### config.mk
export PLATFORM = asap7
export DESIGN_NAME = ddr_traffic_gen
export DESIGN_NICKNAME = d
export VERILOG_FILES = /design/src/rtl/ddr_pkg.sv /design/src/rtl/ddr_tg_pkg.sv /design/src/rtl/ddr_tg_lfsr.sv /design/src/rtl/ddr_traffic_gen.sv
export SDC_FILE = /design/constraint.sdc
export NUM_CORES = 1
export LEC_CHECK = 0
export ABC_AREA = 1
export BUFFER_PORTS_ARGS = -buffer_cell BUFx4_ASAP7_75t_R
export CAP_MARGIN = 20
export CORE_MARGIN = 1
export CORE_UTILIZATION = 54
export CORNER = TC
export DETAILED_ROUTE_END_ITERATION = 12
export PLACE_DENSITY = 0.87
export SYNTH_ARGS = -nofsm -noshare
export SYNTH_HDL_FRONTEND = slang
export SYNTH_SLANG_ARGS = --single-unit
### constraint.sdc
# times in ps, capacitances in fF
create_clock -name CK_t -period 380 [get_ports CK_t]
set_clock_uncertainty 20 [all_clocks]
set_input_delay 38 -clock CK_t [delete_from_list [all_inputs] [get_ports CK_t]]
set_output_delay 38 -clock CK_t [all_outputs]
set_load 2 [all_outputs]
### src/rtl/ddr_pkg.sv
// rtl/ddr_pkg.sv - shared controller request types
//
// Purpose: request encoding used on the controller command-entry port.
// Ports:   none (package).
package ddr_pkg;

  // Auto-precharge variants first so the idle/reset encoding is all zeros.
  typedef enum logic [1:0] {
    WRA_R = 2'd0,
    RDA_R = 2'd1,
    WR_R  = 2'd2,
    RD_R  = 2'd3
  } request_t;

endpackage

### src/rtl/ddr_tg_pkg.sv
// rtl/ddr_tg_pkg.sv - types and constants for the DDR traffic generator
//
// Purpose: FSM state, address-mode and request-mix enums, LFSR taps and a
//          write-classification helper shared by the traffic generator.
// Ports:   none (package).
package ddr_tg_pkg;
  import ddr_pkg::*;

  typedef enum logic [1:0] {
    S_IDLE      = 2'd0,
    S_WAIT_BUSY = 2'd1,
    S_ISSUE     = 2'd2,
    S_GAP       = 2'd3
  } tg_state_t;

  typedef enum logic [1:0] {
    MODE_FIXED = 2'd0,
    MODE_SEQ   = 2'd1,
    MODE_LFSR  = 2'd2,
    MODE_RSVD  = 2'd3
  } tg_mode_t;

  typedef enum logic [1:0] {
    MIX_WRA    = 2'd0,
    MIX_RDA    = 2'd1,
    MIX_ALT_AP = 2'd2,
    MIX_ALT    = 2'd3
  } tg_mix_t;

  // Galois (right-shift) feedback mask: x^32 + x^22 + x^2 + x + 1.
  localparam logic [31:0] LFSR_TAPS = 32'h8020_0003;

  function automatic logic is_write(input request_t r);
    return (r == WRA_R) || (r == WR_R);
  endfunction

endpackage

### src/rtl/ddr_tg_lfsr.sv
// rtl/ddr_tg_lfsr.sv - 32-bit Galois LFSR address source
//
// Purpose: pseudo-random address generator, steps once per advance pulse.
// Ports:
//   clk     in  : clock, posedge
//   rst_n   in  : asynchronous active-low reset, loads SEED
//   advance in  : step the register by one position this cycle
//   value   out : current LFSR contents
module ddr_tg_lfsr
  import ddr_tg_pkg::*;
#(
  parameter logic [31:0] SEED = 32'hACE1_0001
) (
  input  logic        clk,
  input  logic        rst_n,
  input  logic        advance,
  output logic [31:0] value
);

  always_ff @(posedge clk or negedge rst_n) begin
    if (!rst_n) begin
      value <= SEED;
    end else if (advance) begin
      value <= (value >> 1) ^ (value[0] ? LFSR_TAPS : 32'h0);
    end
  end

endmodule

### src/rtl/ddr_traffic_gen.sv
// rtl/ddr_traffic_gen.sv - programmable read/write request generator
//
// Purpose: issues NUM_REQ requests into the controller command-entry port
//          with a fixed, sequential or LFSR address pattern, a selectable
//          read/write mix and at least GAP idle cycles between requests,
//          waiting while the controller reports busy.
// Build option: DDR_TG_LFSR_EN enables the LFSR address mode; without it
//          mode 2 behaves as sequential and no LFSR is built.
// Ports:
//   CK_t      in  : clock, posedge
//   reset_n   in  : asynchronous active-low reset
//   start     in  : begin a run (accepted only when idle)
//   mode      in  : 0 fixed, 1 sequential, 2 LFSR, 3 fixed
//   mix       in  : 0 WRA, 1 RDA, 2 WRA/RDA pairs, 3 WR/RD pairs
//   base_addr in  : first address
//   stride    in  : sequential increment
//   busy      in  : controller cannot accept a command
//   cmd_rdy   out : one-cycle command-valid pulse
//   log_addr  out : request address, held until the next issue
//   request   out : request type, held until the next issue
//   active    out : run in progress (through the done cycle)
//   done      out : one-cycle pulse after the final gap
//   wr_cnt    out : writes issued this run, saturating
//   rd_cnt    out : reads issued this run, saturating
module ddr_traffic_gen
  import ddr_pkg::*;
  import ddr_tg_pkg::*;
#(
  parameter int          ADDR_W    = 40,
  parameter int          NUM_REQ   = 16,
  parameter int          GAP       = 8,
  parameter int          CNT_W     = 16,
  parameter logic [31:0] LFSR_SEED = 32'hACE1_0001
) (
  input  logic              CK_t,
  input  logic              reset_n,
  input  logic              start,
  input  logic [1:0]        mode,
  input  logic [1:0]        mix,
  input  logic [ADDR_W-1:0] base_addr,
  input  logic [ADDR_W-1:0] stride,
  input  logic              busy,
  output logic              cmd_rdy,
  output logic [ADDR_W-1:0] log_addr,
  output request_t          request,
  output logic              active,
  output logic              done,
  output logic [CNT_W-1:0]  wr_cnt,
  output logic [CNT_W-1:0]  rd_cnt
);

  localparam int ISS_W = $clog2(NUM_REQ + 1);
  localparam int GAP_W = (GAP < 2) ? 1 : $clog2(GAP);
  localparam logic [ISS_W-1:0] LAST_IDX  = ISS_W'(NUM_REQ - 1);
  localparam logic [ISS_W-1:0] ALL_REQ   = ISS_W'(NUM_REQ);
  localparam logic [GAP_W-1:0] GAP_LAST  = GAP_W'((GAP > 0) ? GAP - 1 : 0);

  if (NUM_REQ < 1) begin : g_chk_num
    $error("ddr_traffic_gen: NUM_REQ must be at least 1");
  end
  if (LFSR_SEED == 32'h0) begin : g_chk_seed
    $error("ddr_traffic_gen: LFSR_SEED must be nonzero");
  end

  tg_state_t         state_q, state_d;
  tg_mode_t          mode_q, mode_in;
  tg_mix_t           mix_q;
  logic [ADDR_W-1:0] stride_q;
  logic [ADDR_W-1:0] addr_ptr_q;
  logic              phase_q;     // 0: write half of a pair, 1: read half
  logic [ISS_W-1:0]  issued_q;
  logic [GAP_W-1:0]  gap_q;
  logic              done_q, done_d;
  logic              launch;
  logic              advance;     // address moves on after this request
  logic [ADDR_W-1:0] next_addr;
  request_t          next_req;

  // A start arriving in the done cycle is still inside the run and is dropped.
  assign launch = (state_q == S_IDLE) && start && !done_q;

  // Pair mixes share one address across write+read, so advance after the read.
  assign advance = (mix_q == MIX_WRA) || (mix_q == MIX_RDA) || phase_q;

  always_comb begin
    mode_in = tg_mode_t'(mode);
    if (mode_in == MODE_RSVD) mode_in = MODE_FIXED;
`ifndef DDR_TG_LFSR_EN
    if (mode_in == MODE_LFSR) mode_in = MODE_SEQ;
`endif
  end

`ifdef DDR_TG_LFSR_EN
  logic [31:0] lfsr_val;
  logic        lfsr_adv;

  assign lfsr_adv = (state_q == S_ISSUE) && advance && (mode_q == MODE_LFSR);

  ddr_tg_lfsr #(
    .SEED    (LFSR_SEED)
  ) u_lfsr (
    .clk     (CK_t),
    .rst_n   (reset_n),
    .advance (lfsr_adv),
    .value   (lfsr_val)
  );
`endif

  always_comb begin
    next_addr = addr_ptr_q;
`ifdef DDR_TG_LFSR_EN
    if (mode_q == MODE_LFSR) next_addr = ADDR_W'(lfsr_val);
`endif
  end

  always_comb begin
    next_req = WRA_R;
    case (mix_q)
      MIX_WRA:    next_req = WRA_R;
      MIX_RDA:    next_req = RDA_R;
      MIX_ALT_AP: next_req = phase_q ? RDA_R : WRA_R;
      default:    next_req = phase_q ? RD_R : WR_R;
    endcase
  end

  always_comb begin
    state_d = state_q;
    done_d  = 1'b0;
    cmd_rdy = (state_q == S_ISSUE);
    active  = (state_q != S_IDLE) || done_q;
    case (state_q)
      S_IDLE: begin
        if (launch) state_d = S_WAIT_BUSY;
      end
      S_WAIT_BUSY: begin
        if (!busy) state_d = S_ISSUE;
      end
      S_ISSUE: begin
        if (GAP > 0) begin
          state_d = S_GAP;
        end else if (issued_q == LAST_IDX) begin
          state_d = S_IDLE;
          done_d  = 1'b1;
        end else begin
          state_d = S_WAIT_BUSY;
        end
      end
      default: begin
        if (gap_q == GAP_LAST) begin
          if (issued_q == ALL_REQ) begin
            state_d = S_IDLE;
            done_d  = 1'b1;
          end else begin
            state_d = S_WAIT_BUSY;
          end
        end
      end
    endcase
  end

  assign done = done_q;

  always_ff @(posedge CK_t or negedge reset_n) begin
    if (!reset_n) begin
      state_q    <= S_IDLE;
      mode_q     <= MODE_FIXED;
      mix_q      <= MIX_WRA;
      stride_q   <= '0;
      addr_ptr_q <= '0;
      phase_q    <= 1'b0;
      issued_q   <= '0;
      gap_q      <= '0;
      done_q     <= 1'b0;
      log_addr   <= '0;
      request    <= WRA_R;
      wr_cnt     <= '0;
      rd_cnt     <= '0;
    end else begin
      state_q <= state_d;
      done_q  <= done_d;
      case (state_q)
        S_IDLE: begin
          if (launch) begin
            mode_q     <= mode_in;
            mix_q      <= tg_mix_t'(mix);
            stride_q   <= stride;
            addr_ptr_q <= base_addr;
            phase_q    <= 1'b0;
            issued_q   <= '0;
            wr_cnt     <= '0;
            rd_cnt     <= '0;
          end
        end
        S_WAIT_BUSY: begin
          // Load the outputs on the way into ISSUE so they are valid with cmd_rdy.
          if (!busy) begin
            log_addr <= next_addr;
            request  <= next_req;
          end
        end
        S_ISSUE: begin
          issued_q <= issued_q + ISS_W'(1);
          gap_q    <= '0;
          if (is_write(request)) begin
            if (wr_cnt != '1) wr_cnt <= wr_cnt + CNT_W'(1);
          end else begin
            if (rd_cnt != '1) rd_cnt <= rd_cnt + CNT_W'(1);
          end
          if ((mix_q == MIX_ALT_AP) || (mix_q == MIX_ALT)) phase_q <= !phase_q;
          if (advance && (mode_q == MODE_SEQ)) addr_ptr_q <= addr_ptr_q + stride_q;
        end
        default: begin
          gap_q <= gap_q + GAP_W'(1);
        end
      endcase
    end
  end

endmodule

Yosys cells after proc, flatten, opt, wreduce, memory -nomap -nowiden
Index checks and enable logic that the tools add are counted.
Storage, ports and cells
  output and inout bits: 77
  bits of input ports: 88
  register bits after elaboration: 170
  word-level logic and storage cells: 95
Operators by class
  add/sub/neg operators: 5
  muxes and demuxes: 29
  equality and inequality tests: 21
  bitwise operators: 1
  reduce and logical (&&, ||, !) cells: 26
Operators with widths (count)
  two-way mux 16 bit: 5
  two-way mux 40 bit: 2
  one-hot mux 40 bit (2 select lines): 1
  one-hot mux 16 bit (2 select lines): 2
  adder 40 bit: 1
  adder 16 x 1 -> 16 bit, second input constant: 2
  != test 16 bit, second input constant: 2
  == test 2 bit, second input constant: 6
  one-hot mux 2 bit (3 select lines): 2
  two-way mux 2 bit: 5
  != test 2 x 1 -> 1 bit, second input constant: 5
  one-hot mux 5 bit (2 select lines): 1
  AND reduction 3 bit: 3
  two-way mux 1 bit: 8
  AND reduction 4 bit: 2
  == test 2 x 1 -> 1 bit, second input constant: 3
  logical NOT 2 bit: 3
  != test 2 bit, second input constant: 3
  one-hot mux 3 bit (2 select lines): 1
  AND reduction 2 bit: 3
  adder 5 x 1 -> 5 bit, second input constant: 1
  == test 5 bit, second input constant: 1
  logical OR 1 bit: 5
  two-way mux 5 bit: 1
  10 further kinds: 14

Logic depth before layout (Yosys ltp)
Gate-level depths: netlist of run 1.
  depth in word-level cells: 6
  depth in mapped cells: 14
  depth with buffers taken out: 12

Worst setup path before layout of run 1
Ideal clock, no wire load.
  path kind: reg-to-reg
  start point: register wr_cnt[5]
  end point: register wr_cnt[10]
  setup time: 23.9 ps
  data required time: 336.1 ps
  period minus slack after synthesis: 371.5 ps
  setup slack: 8.5 ps
  arrival time: 327.7 ps
  cell stages (with the launch flop): 12
  buffers on the path: 1
  cells stage by stage: DFFASRHQNx1 > NOR2x2 > NAND2x2 > NOR3x2 > NAND3x2 > NOR3x2 > NAND3x2 > OAI21x1 > NAND2x2 > INVx3 > BUFx6f > OAI21x1
On the way
  word-level cells in the longest chain between the ends: 4
  elaborated cells between the ends (all ways): 7
  classes of those cells: add/sub: 1; eq/ne: 2; mux: 3; reduce/logical: 1
RTL lines
  start: declaration: RTL line ddr_traffic_gen.sv:48  | output logic [CNT_W-1:0] wr_cnt,
  start signal: assignment: RTL line ddr_traffic_gen.sv:205  | if (wr_cnt != '1) wr_cnt <= wr_cnt + CNT_W'(1);
  adder 16 x 1 -> 16 bit: RTL line ddr_traffic_gen.sv:205
  two-way mux 16 bit: RTL line ddr_traffic_gen.sv:205
  two-way mux 16 bit: RTL line ddr_traffic_gen.sv:204  | if (is_write(request)) begin
  one-hot mux 16 bit (2 select lines): RTL line ddr_traffic_gen.sv:181  | case (state_q)
Parallel ways exist; a longest one is shown, timed or not. The select of a mux whose other input is x is not followed.
A chain may end at the register's enable or synchronous reset.

Final worst setup path of run 1
  start point: register rd_cnt[3]
  end point: register rd_cnt[7]
On the way
  word-level cells in the longest chain between the ends: 4
  elaborated cells between the ends (all ways): 7
  classes of those cells: add/sub: 1; eq/ne: 2; mux: 3; reduce/logical: 1
RTL lines
  start: declaration: RTL line ddr_traffic_gen.sv:49  | output logic [CNT_W-1:0] rd_cnt
  start signal: assignment: RTL line ddr_traffic_gen.sv:207  | if (rd_cnt != '1) rd_cnt <= rd_cnt + CNT_W'(1);
  adder 16 x 1 -> 16 bit: RTL line ddr_traffic_gen.sv:207
  two-way mux 16 bit: RTL line ddr_traffic_gen.sv:207
  two-way mux 16 bit: RTL line ddr_traffic_gen.sv:204
  one-hot mux 16 bit (2 select lines): RTL line ddr_traffic_gen.sv:181
Parallel ways exist; a longest one is shown, timed or not. The select of a mux whose other input is x is not followed.

==> impl_metrics.py, run 1 <==
metrics = {
    "floorplan": {
        "num_io_pins": 165,
        "rows": 68,
        "die-area_um2": 421,
        "start_util": 0.546,
        "die_x_um": 20.5,
        "fp.coreArea_um2": 339,
        "die_y_um": 20.5,
    },
    "global_route": {
        "grt_pass1_wl_mm": 7.16,
        "grt_start_max_net_pins": 91,
        "gr-usage-all-layers": 0.129,
        "first_global_vias": 14600,
        "gr-total-overflow": 0,
    },
    "logic_synthesis": {
        "yosys.area.top_type": "DFFASRHQNx1",
        "avgSynthCellArea_um2": 0.127,
        "synth_top_flop_cell": "DFFASRHQNx1",
        "synth_top_area_frac": 0.346,
        "syn_inst": 1459,
        "synth_area_um2": 185,
        "ys_seq_area_frac": 0.346,
        "ys_ff_latch": 169,
        "synthArstFlopShare": 1.00,
        "netlist_top_cells_area": "DFFASRHQNx1, OAI21x1, NOR2x1",
        "ys_types": 44,
        "ys_warn_count": 1,
    },
    "routing": {
        "drtIter0Drc": 241,
        "ant_nets": 0,
        "firstDrtPassIters": 4,
        "drc": 0,
        "dr_total_vias": 15300,
        "avgViaCountPerCell": 6.95,
        "wl_mm": 4.49,
        "wl_per_cell_um": 2.04,
    },
    "timing": {
        "setup_slack_ps": 10.9,
        "tightest_slew_ps": 219,
        "final_hold_viol_count": 0,
        "rsz0062_at_grt": "yes",
        "fmax_ghz": 2.71,
        "finalMaxSlewViolations": 0,
        "period_needed_ps": 369,
        "slew-limit-headroom": 0.317,
        "setup_viol": 0,
        "min_period_over_period": 0.971,
    },
    "placement": {
        "pre_cts_slack_ps": 4.61,
        "dp.cells": 1919,
        "routabilityCongestion": 0.600,
        "dp_hpwl_mm": 3.14,
        "place_area_um2": 213,
        "io_buffer_count": 164,
    },
    "setup_path": {
        "cp.arrival_ps": 416,
        "crit_fanout": 15,
        "start_kind": "flop",
        "end_kind": "flop",
        "path_class": "flop to flop",
        "required_ps": 427,
    },
    "clock_tree": {
        "cts_sinks": 169,
        "clk_pin_slew_ps": 17,
        "insertion_delay_ps": 88,
        "cts_tree": "built",
        "clock_path_buffers": 2,
        "numCtsBuffers": 17,
        "h-tree-depth": 4,
        "cts-root-buf": "BUFx4",
    },
    "finish": {
        "n_antenna_cell": 0,
        "nets": 2138,
        "final_common_cell": "BUFx2",
        "area_delta_synth_final_pct": 28.0,
        "design_area_um2": 237,
        "nFillCells": 1531,
        "layout.cells.non_filler": 2197,
        "final_cell_mix": "BUFx2, INVx1, DFFASRHQNx1, TIEHIx1, BUFx4",
        "drive_above_1_share": 0.328,
    },
    "hold_path": {
        "min_path_type": "primary input to async pin",
    },
    "pwr": {
        "ir_worst_vdd_v": 0.00681,
        "power.leakage_uw": 0.183,
        "power.density_nw_per_um2": 18400,
    },
    "job": {
        "maxCapViolCount": 0,
    },
    "outcome": {
        "status": "finished, final reports clean",
    },
}
==> sequential cells by signal, indices dropped and copies added (netlist names) <==
name and count:
addr_ptr_q 40, gap_q 3, log_addr 40, state_q 2, request 2, mix_q 2
issued_q 5, phase_q 1, done 1, stride_q 40, rd_cnt 16, mode_q 1
wr_cnt 16
==> routing by layer <==
layer  vias to the layer above  wire length [um]  global-route usage
M1                        5721                 -                   -
M2                        8284              1450               0.289
M3                        1163              2390               0.284
M4                         111               556              0.0253
M5                           0                97              0.0247
M6                           0                 0                   0
M7                           -                 0                   0
==> logic make-up (layout without fill, tap and decap cells) <==
family                     Yosys count  after routing  share of synthesized area
DFF                                169            169                      0.346
buffers and inverters              297            731                     0.0856
xor gates and xnor gates            63             63                     0.0545
and+or+nand+nor                    465            465                      0.243
other                                1            169                   0.000236
AOI/OAI and AO/OA                  458            458                      0.266
adders and majority gates            6              6                    0.00464
==> report_power, final <==
| part | switching (uW) | total [uW] | internal, uW |
|---|---|---|---|
| clock network | 206 | 457 | 251 |
| registers | 211 | 1010 | 796 |
| logic | 1650 | 2900 | 1250 |
==> cell usage after synthesis (2+ instances only) <==
| master | count |
|---|---|
| OAI21x1 | 159 |
| AO22x1 | 3 |
| BUFx6f | 8 |
| INVx3 | 4 |
| OAI22x1 | 7 |
| NAND2x1 | 128 |
| OR2x2 | 7 |
| NAND2x2 | 3 |
| MAJx2 | 5 |
| AND3x1 | 62 |
| BUFx2 | 42 |
| DFFASRHQNx1 | 169 |
| BUFx3 | 7 |
| OA21x2 | 33 |
| OR3x1 | 18 |
| NOR2x1 | 153 |
| NOR3x2 | 2 |
| AND2x2 | 41 |
| AOI22x1 | 4 |
| NAND3x2 | 2 |
| XNOR2x2 | 28 |
| AO21x1 | 147 |
| NAND3x1 | 42 |
| NOR3x1 | 2 |
| XOR2x2 | 35 |
| INVx1 | 231 |
| AOI21x1 | 90 |
| OA22x2 | 6 |
| OA211x2 | 6 |
==> cell type report <==
cell class	count	area [um2]	share of cell area
multi-input combinational	992	105	0.444
sequential	169	64.1	0.270
timing repair buffer	462	40.2	0.169
inverter	238	10.7	0.0451
tie	169	7.39	0.0312
clock buffer	24	4.51	0.0190
tap	136	3.97	0.0167
clock inverter	7	1.05	0.00443
==> critical path, cell delays in order, from the launching register on <==
cell and delay, ps:
DFFASRHQNx1 71, INVx2 20, NAND3x1 26, NOR3x1 28
NAND3x1 36, NOR3x1 27, NAND3x1 29, OAI21x1 24
INVx4 30, OAI21x1 16, NAND2x1 16
==> final timing paths <==
path | start | to | slack [ps] | cells after the start
setup / recovery | rd_cnt[3] | rd_cnt[7] | 11 | 10
max in group asynchronous | reset_n | wr_cnt[13] | 244 | 5
min in group CK_t | base_addr[2] | addr_ptr_q[2] | 7 | 4
hold / removal | reset_n | stride_q[16] | 1 | 5
setup reg to reg | rd_cnt[3] | rd_cnt[7] | 11 | 10
hold reg to reg | gap_q[2] | gap_q[2] | 40 | 1
==> repair_timing <==
| item | in CTS | in global routing |
|---|---|---|
| endpoints found under the hold margin | 132 | 0 |
| pin swaps | 0 | 4 |
| endpoints found under the setup margin | 1 | 17 |
| resized for setup | 4 | 2 |
| setup buffers | 0 | 7 |
| hold buffers | 238 | 0 |
| gates cloned | 2 | 0 |
==> metrics by stage <==
stage | utilization | total power (uW) | setup TNS, ps | hold slack [ps]
2_1_floorplan | - | 3270 | 0 | -3.16
3_3_place_gp | 0.629 | 3710 | 0 | 31.5
3_5_place_dp | 0.629 | 3740 | 0 | 33.4
4_1_cts | 0.698 | 4330 | 0 | 2.19
5_1_grt | 0.700 | 4510 | -7.36 | 0.0170
6_report | 0.700 | 4360 | 0 | 1.12
Note: power is estimated with default switching activity, not from simulation.
==> run 2: changes to the inputs <==
PLACE_DENSITY = 0.84   (was 0.87)
clock period = 480 ps   (was 380 ps; I/O delays follow)
==> run 2 against run 1 <==
  * Via count fell by 3.8%
  * Hold slack better by 2.7 ps
  * Core utilization is 1.9 points lower
  * First-iteration DRC count increased by 15%
  * Clock power is 22% lower
  * Routed wire length shrank 5.0%
  * Sequential power down 18%
  * Sequential share of layout area is 0.75 points higher
  * Combinational power down 25%
==> impl_metrics.py, run 2 (synthesized netlist as in run 1, its figures left out) <==
metrics = {
    "setup_path": {
        "reg2reg_from": "state_q[0]",
        "crit_family": "buffers and inverters",
        "required_ps": 412,
        "crit_start": "state_q[0]",
        "crit_chain": "INVx1 -> NOR2x1 -> BUFx6f -> BUFx4",
        "cp.arrival_ps": 374,
        "reg2reg_to": "wr_cnt[4]",
        "path_class": "flop to output port",
        "crit_fanout": 66,
        "slowest_delay_ps": 83,
        "crit_buf_inv": 3,
        "cp_slowest_cell": "DFFASRHQNx1",
        "end_kind": "output port",
        "start_kind": "flop",
        "cp_num_cells": 4,
        "reg2reg_slack_ps": 50,
        "rr_worst_depth": 7,
        "endpoint": "cmd_rdy",
    },
    "floorplan": {
        "die_y_um": 20.5,
        "start_util": 0.546,
        "rows": 68,
        "die-area_um2": 421,
        "fp.coreArea_um2": 339,
        "num_io_pins": 165,
        "die_x_um": 20.5,
    },
    "placement": {
        "dp_hpwl_mm": 3.05,
        "io_buffer_count": 164,
        "routabilityCongestion": 0.597,
    },
    "routing": {
        "avgViaCountPerCell": 6.94,
        "dr_total_vias": 14700,
        "firstDrtPassIters": 4,
        "ant_nets": 0,
        "drc": 0,
        "wl_mm": 4.27,
        "wl_per_cell_um": 2.01,
        "drtIter0Drc": 278,
    },
    "pwr": {
        "power.density_nw_per_um2": 14500,
        "power.leakage_uw": 0.171,
        "ir_worst_vdd_v": 0.00497,
    },
    "global_route": {
        "gr-total-overflow": 0,
        "grt_start_max_net_pins": 91,
        "grt_pass1_wl_mm": 6.82,
        "first_global_vias": 14000,
        "gr-usage-all-layers": 0.123,
    },
    "clock_tree": {
        "hold_buffers": 195,
        "numCtsBuffers": 17,
        "insertion_delay_ps": 89,
        "cts-root-buf": "BUFx4",
        "h-tree-depth": 4,
        "cts_tree": "built",
        "clk_pin_slew_ps": 19,
        "cts_sinks": 169,
        "cts_setup_buffers": 0,
        "clock_path_buffers": 2,
    },
    "timing": {
        "tightest_slew_ps": 226,
        "fmax_ghz": 2.26,
        "setup_viol": 0,
        "period_needed_ps": 442,
        "finalMaxSlewViolations": 0,
        "min_period_over_period": 0.921,
        "hold_ws_ps": 3.78,
        "tns_ps": 0,
        "rsz0062_at_grt": "no",
        "slew-limit-headroom": 0.295,
        "final_hold_viol_count": 0,
    },
    "outcome": {
        "status": "finished, final reports clean",
    },
    "finish": {
        "drive_above_1_share": 0.300,
        "nFillCells": 1693,
        "fin_util": 0.681,
        "nets": 2058,
        "top_regs": "addr_ptr_q: 40 flops, log_addr: 40 flops, stride_q: 40 flops",
        "final_common_cell": "INVx1",
        "area_delta_synth_final_pct": 24.6,
        "final_cell_mix": "INVx1, BUFx2, DFFASRHQNx1, TIEHIx1, BUFx4",
        "n_antenna_cell": 0,
    },
    "hold_path": {
        "min_path_type": "primary input to flop",
        "hp-start": "base_addr[35]",
    },
    "job": {
        "maxCapViolCount": 0,
    },
}
-- run 2: area by class of cell --
class                      count  area (um2)  share of cell area
tap                          136        3.97              0.0172
inverter                     238        10.7              0.0462
tie                          169        7.39              0.0320
clock buffer                  19        3.72              0.0161
multi-input combinational    992         105               0.456
timing repair buffer         382        33.3               0.144
clock inverter                13        2.38              0.0103
sequential                   169        64.1               0.278
-- run 2: how the worst min path moves through the flow --
| stage | to | slack, ps | depth (start not counted) |
|---|---|---|---|
| 5_1_grt | addr_ptr_q[29] | 0.3 | 5 |
| 3_3_place_gp | gap_q[2] | 38 | 1 |
| 4_1_cts | stride_q[39] | 0.06 | 4 |
| 2_1_floorplan | addr_ptr_q[0] | 7 | 0 |
| 3_5_place_dp | gap_q[2] | 41 | 1 |
| 6_report | addr_ptr_q[35] | 4 | 5 |
-- run 2: through the flow --
step | power [uW] | cells | instance area (um2) | worst slack, ps
after global routing | 3470 | 2118 | 231 | 26.9
after global placement | 2880 | 1881 | 210 | 63.1
after detailed placement | 2910 | 1881 | 210 | 56.1
final | 3350 | 2118 | 231 | 37.8
after CTS | 3330 | 2108 | 230 | 42.9
after floorplan | 2590 | 1627 | 193 | 108
-- run 2: layer usage --
metal	GRT usage	part of all wire	wire length [um]
M7	0	0	0
M5	0.0279	0.024	104
M3	0.268	0.52	2230
M2	0.272	0.34	1450
M4	0.0295	0.11	476
M6	0	0	0
-- run 2: worst register-to-register path, stage delays in order, from the launching register on --
cell and delay, ps:
DFFASRHQNx1 81, AND3x1 60, AND2x4 35, INVx5 7, BUFx3 49, NAND2x2 89, INVx3 39, OAI21x1 25
-- run 2: power breakdown --
part | switching, uW | internal [uW]
clock network | 179 | 176
logic | 1260 | 914
registers | 195 | 630
total | 1630 | 1720
==> run 3: changes to the inputs <==
PLACE_DENSITY = 0.76   (was 0.84)
RECOVER_POWER = 50   (was default)
==> run 3 against run 2 <==
  * Combinational power hardly changed
  * Critical path type is now flop to flop
  * Power is 0.10% lower
  * Critical endpoint is now addr_ptr_q[28]
  * The run now ends with max-slew violations unresolved
  * Critical path depth is 6 higher
==> impl_metrics.py, run 3 (synthesized netlist as in run 1, its figures left out) <==
metrics = {
    "setup_path": {
        "reg2reg_slack_ps": 49,
        "cp.arrival_ps": 478,
        "reg2reg_to": "addr_ptr_q[28]",
        "crit_start": "done",
        "required_ps": 526,
        "rr_worst_depth": 10,
        "endpoint": "addr_ptr_q[28]",
        "crit_fanout": 43,
        "end_kind": "flop",
        "path_class": "flop to flop",
        "reg2reg_from": "done",
        "start_kind": "flop",
    },
    "clock_tree": {
        "clock_path_buffers": 2,
        "h-tree-depth": 4,
        "cts_tree": "built",
        "insertion_delay_ps": 89,
        "clk_pin_slew_ps": 18,
        "numCtsBuffers": 17,
        "cts-root-buf": "BUFx4",
        "cts_sinks": 169,
    },
    "floorplan": {
        "num_io_pins": 165,
        "die_x_um": 20.5,
        "start_util": 0.546,
        "fp.coreArea_um2": 339,
        "die-area_um2": 421,
        "rows": 68,
        "die_y_um": 20.5,
    },
    "global_route": {
        "first_global_vias": 13700,
        "gr-usage-all-layers": 0.121,
        "gr-total-overflow": 0,
        "grt_start_max_net_pins": 91,
        "grt_pass1_wl_mm": 6.75,
    },
    "routing": {
        "wl_mm": 4.16,
        "wl_per_cell_um": 1.95,
        "ant_nets": 0,
        "drc": 0,
        "avgViaCountPerCell": 6.84,
        "drtIter0Drc": 217,
        "firstDrtPassIters": 4,
        "dr_total_vias": 14600,
    },
    "finish": {
        "ff_latch_area_um2": 64.1,
        "area_delta_synth_final_pct": 24.8,
        "n_antenna_cell": 0,
        "final_common_cell": "INVx1",
        "nets": 2074,
        "nFillCells": 1833,
        "top_regs": "addr_ptr_q: 40 flops, log_addr: 40 flops, stride_q: 40 flops",
        "drive_above_1_share": 0.306,
        "final_cell_mix": "INVx1, BUFx2, DFFASRHQNx1, TIEHIx1, BUFx4",
        "multiInputGateArea_um2": 105,
        "layout.cells.non_filler": 2134,
        "design_area_um2": 231,
    },
    "timing": {
        "fmax_ghz": 2.32,
        "tns_ps": 0,
        "tightest_slew_ps": 413,
        "final_hold_viol_count": 0,
        "rsz0062_at_grt": "no",
        "period_needed_ps": 431,
        "min_period_over_period": 0.898,
        "finalMaxSlewViolations": 83,
        "slew-limit-headroom": -0.290,
        "setup_viol": 0,
    },
    "pwr": {
        "power.density_nw_per_um2": 14500,
        "power.leakage_uw": 0.172,
        "ir_worst_vdd_v": 0.00453,
        "p_total_uw": 3350,
    },
    "placement": {
        "routabilityCongestion": 0.609,
        "io_buffer_count": 164,
        "place_area_um2": 210,
        "dp.cells": 1883,
        "dp_hpwl_mm": 3.01,
    },
    "hold_path": {
        "holdPathStages": 4,
        "min_path_type": "primary input to flop",
    },
    "outcome": {
        "status": "finished with violations",
        "violations": "max-slew violations",
    },
    "job": {
        "maxCapViolCount": 0,
    },
}
==> run 3: cell types whose count changed in the layout (fill, tap and decap cells not counted), sizes merged <==
cell	previous run	this run
BUF	401	420
CKINVDC	5	2
==> run 3: worst min-delay path by stage <==
stage,start,endpoint
4_1_cts,stride[3],stride_q[3]
2_1_floorplan,reset_n,addr_ptr_q[0]
3_5_place_dp,gap_q[2],gap_q[2]
5_1_grt,base_addr[15],addr_ptr_q[15]
6_report,base_addr[15],addr_ptr_q[15]
3_3_place_gp,gap_q[2],gap_q[2]
==> run 3: final cells by class <==
type,count,share of cell area
clock buffers,22,0.0186
tie cells,169,0.0320
multi-input cells,992,0.455
flip-flops and latches,169,0.277
repair buffers,398,0.148
well taps,136,0.0171
inverters,238,0.0461
clock inverters,10,0.00605
==> run 3: report_power, final <==
part	total [uW]	internal (uW)	switching (uW)
combinational	2160	913	1240
clock	365	196	170
sequential	823	631	192
==> run 3: per-stage QoR <==
| step | hold slack [ps] | util | worst slack (ps) |
|---|---|---|---|
| floorplan | 6.84 | - | 108 |
| global placement | 38.7 | 0.619 | 67.3 |
| detailed placement | 38.6 | 0.619 | 55.6 |
| CTS | 0.0399 | 0.678 | 52.1 |
| global route | 0.208 | 0.682 | 35.6 |
| finish | 6.40 | 0.682 | 48.9 |
==> run 3: critical path, cell delays in order (launching register included) <==
cell and delay, ps:
DFFASRHQNx1 61, AND3x1 54, AND2x4 34, INVx5 18, AO21x2 39, INVx3 15, NAND2x2 12, INVx3 62
OA21x2 45, OAI21x1 12, NAND2x1 11
==> run 3: timing repair <==
item	4_1_cts	5_1_grt
setup buffers	0	0
hold endpoints to repair	166	24
hold buffers	196	23
==> run 3: layer usage <==
metal  wire length (um)  GRT usage  up-vias
M5                   97     0.0235        2
M3                 2120      0.257      864
M4                  436     0.0351      110
M6                    0          0        2
M7                    0          0        -
M1                    -          -     5594
M2                 1510      0.275     8029
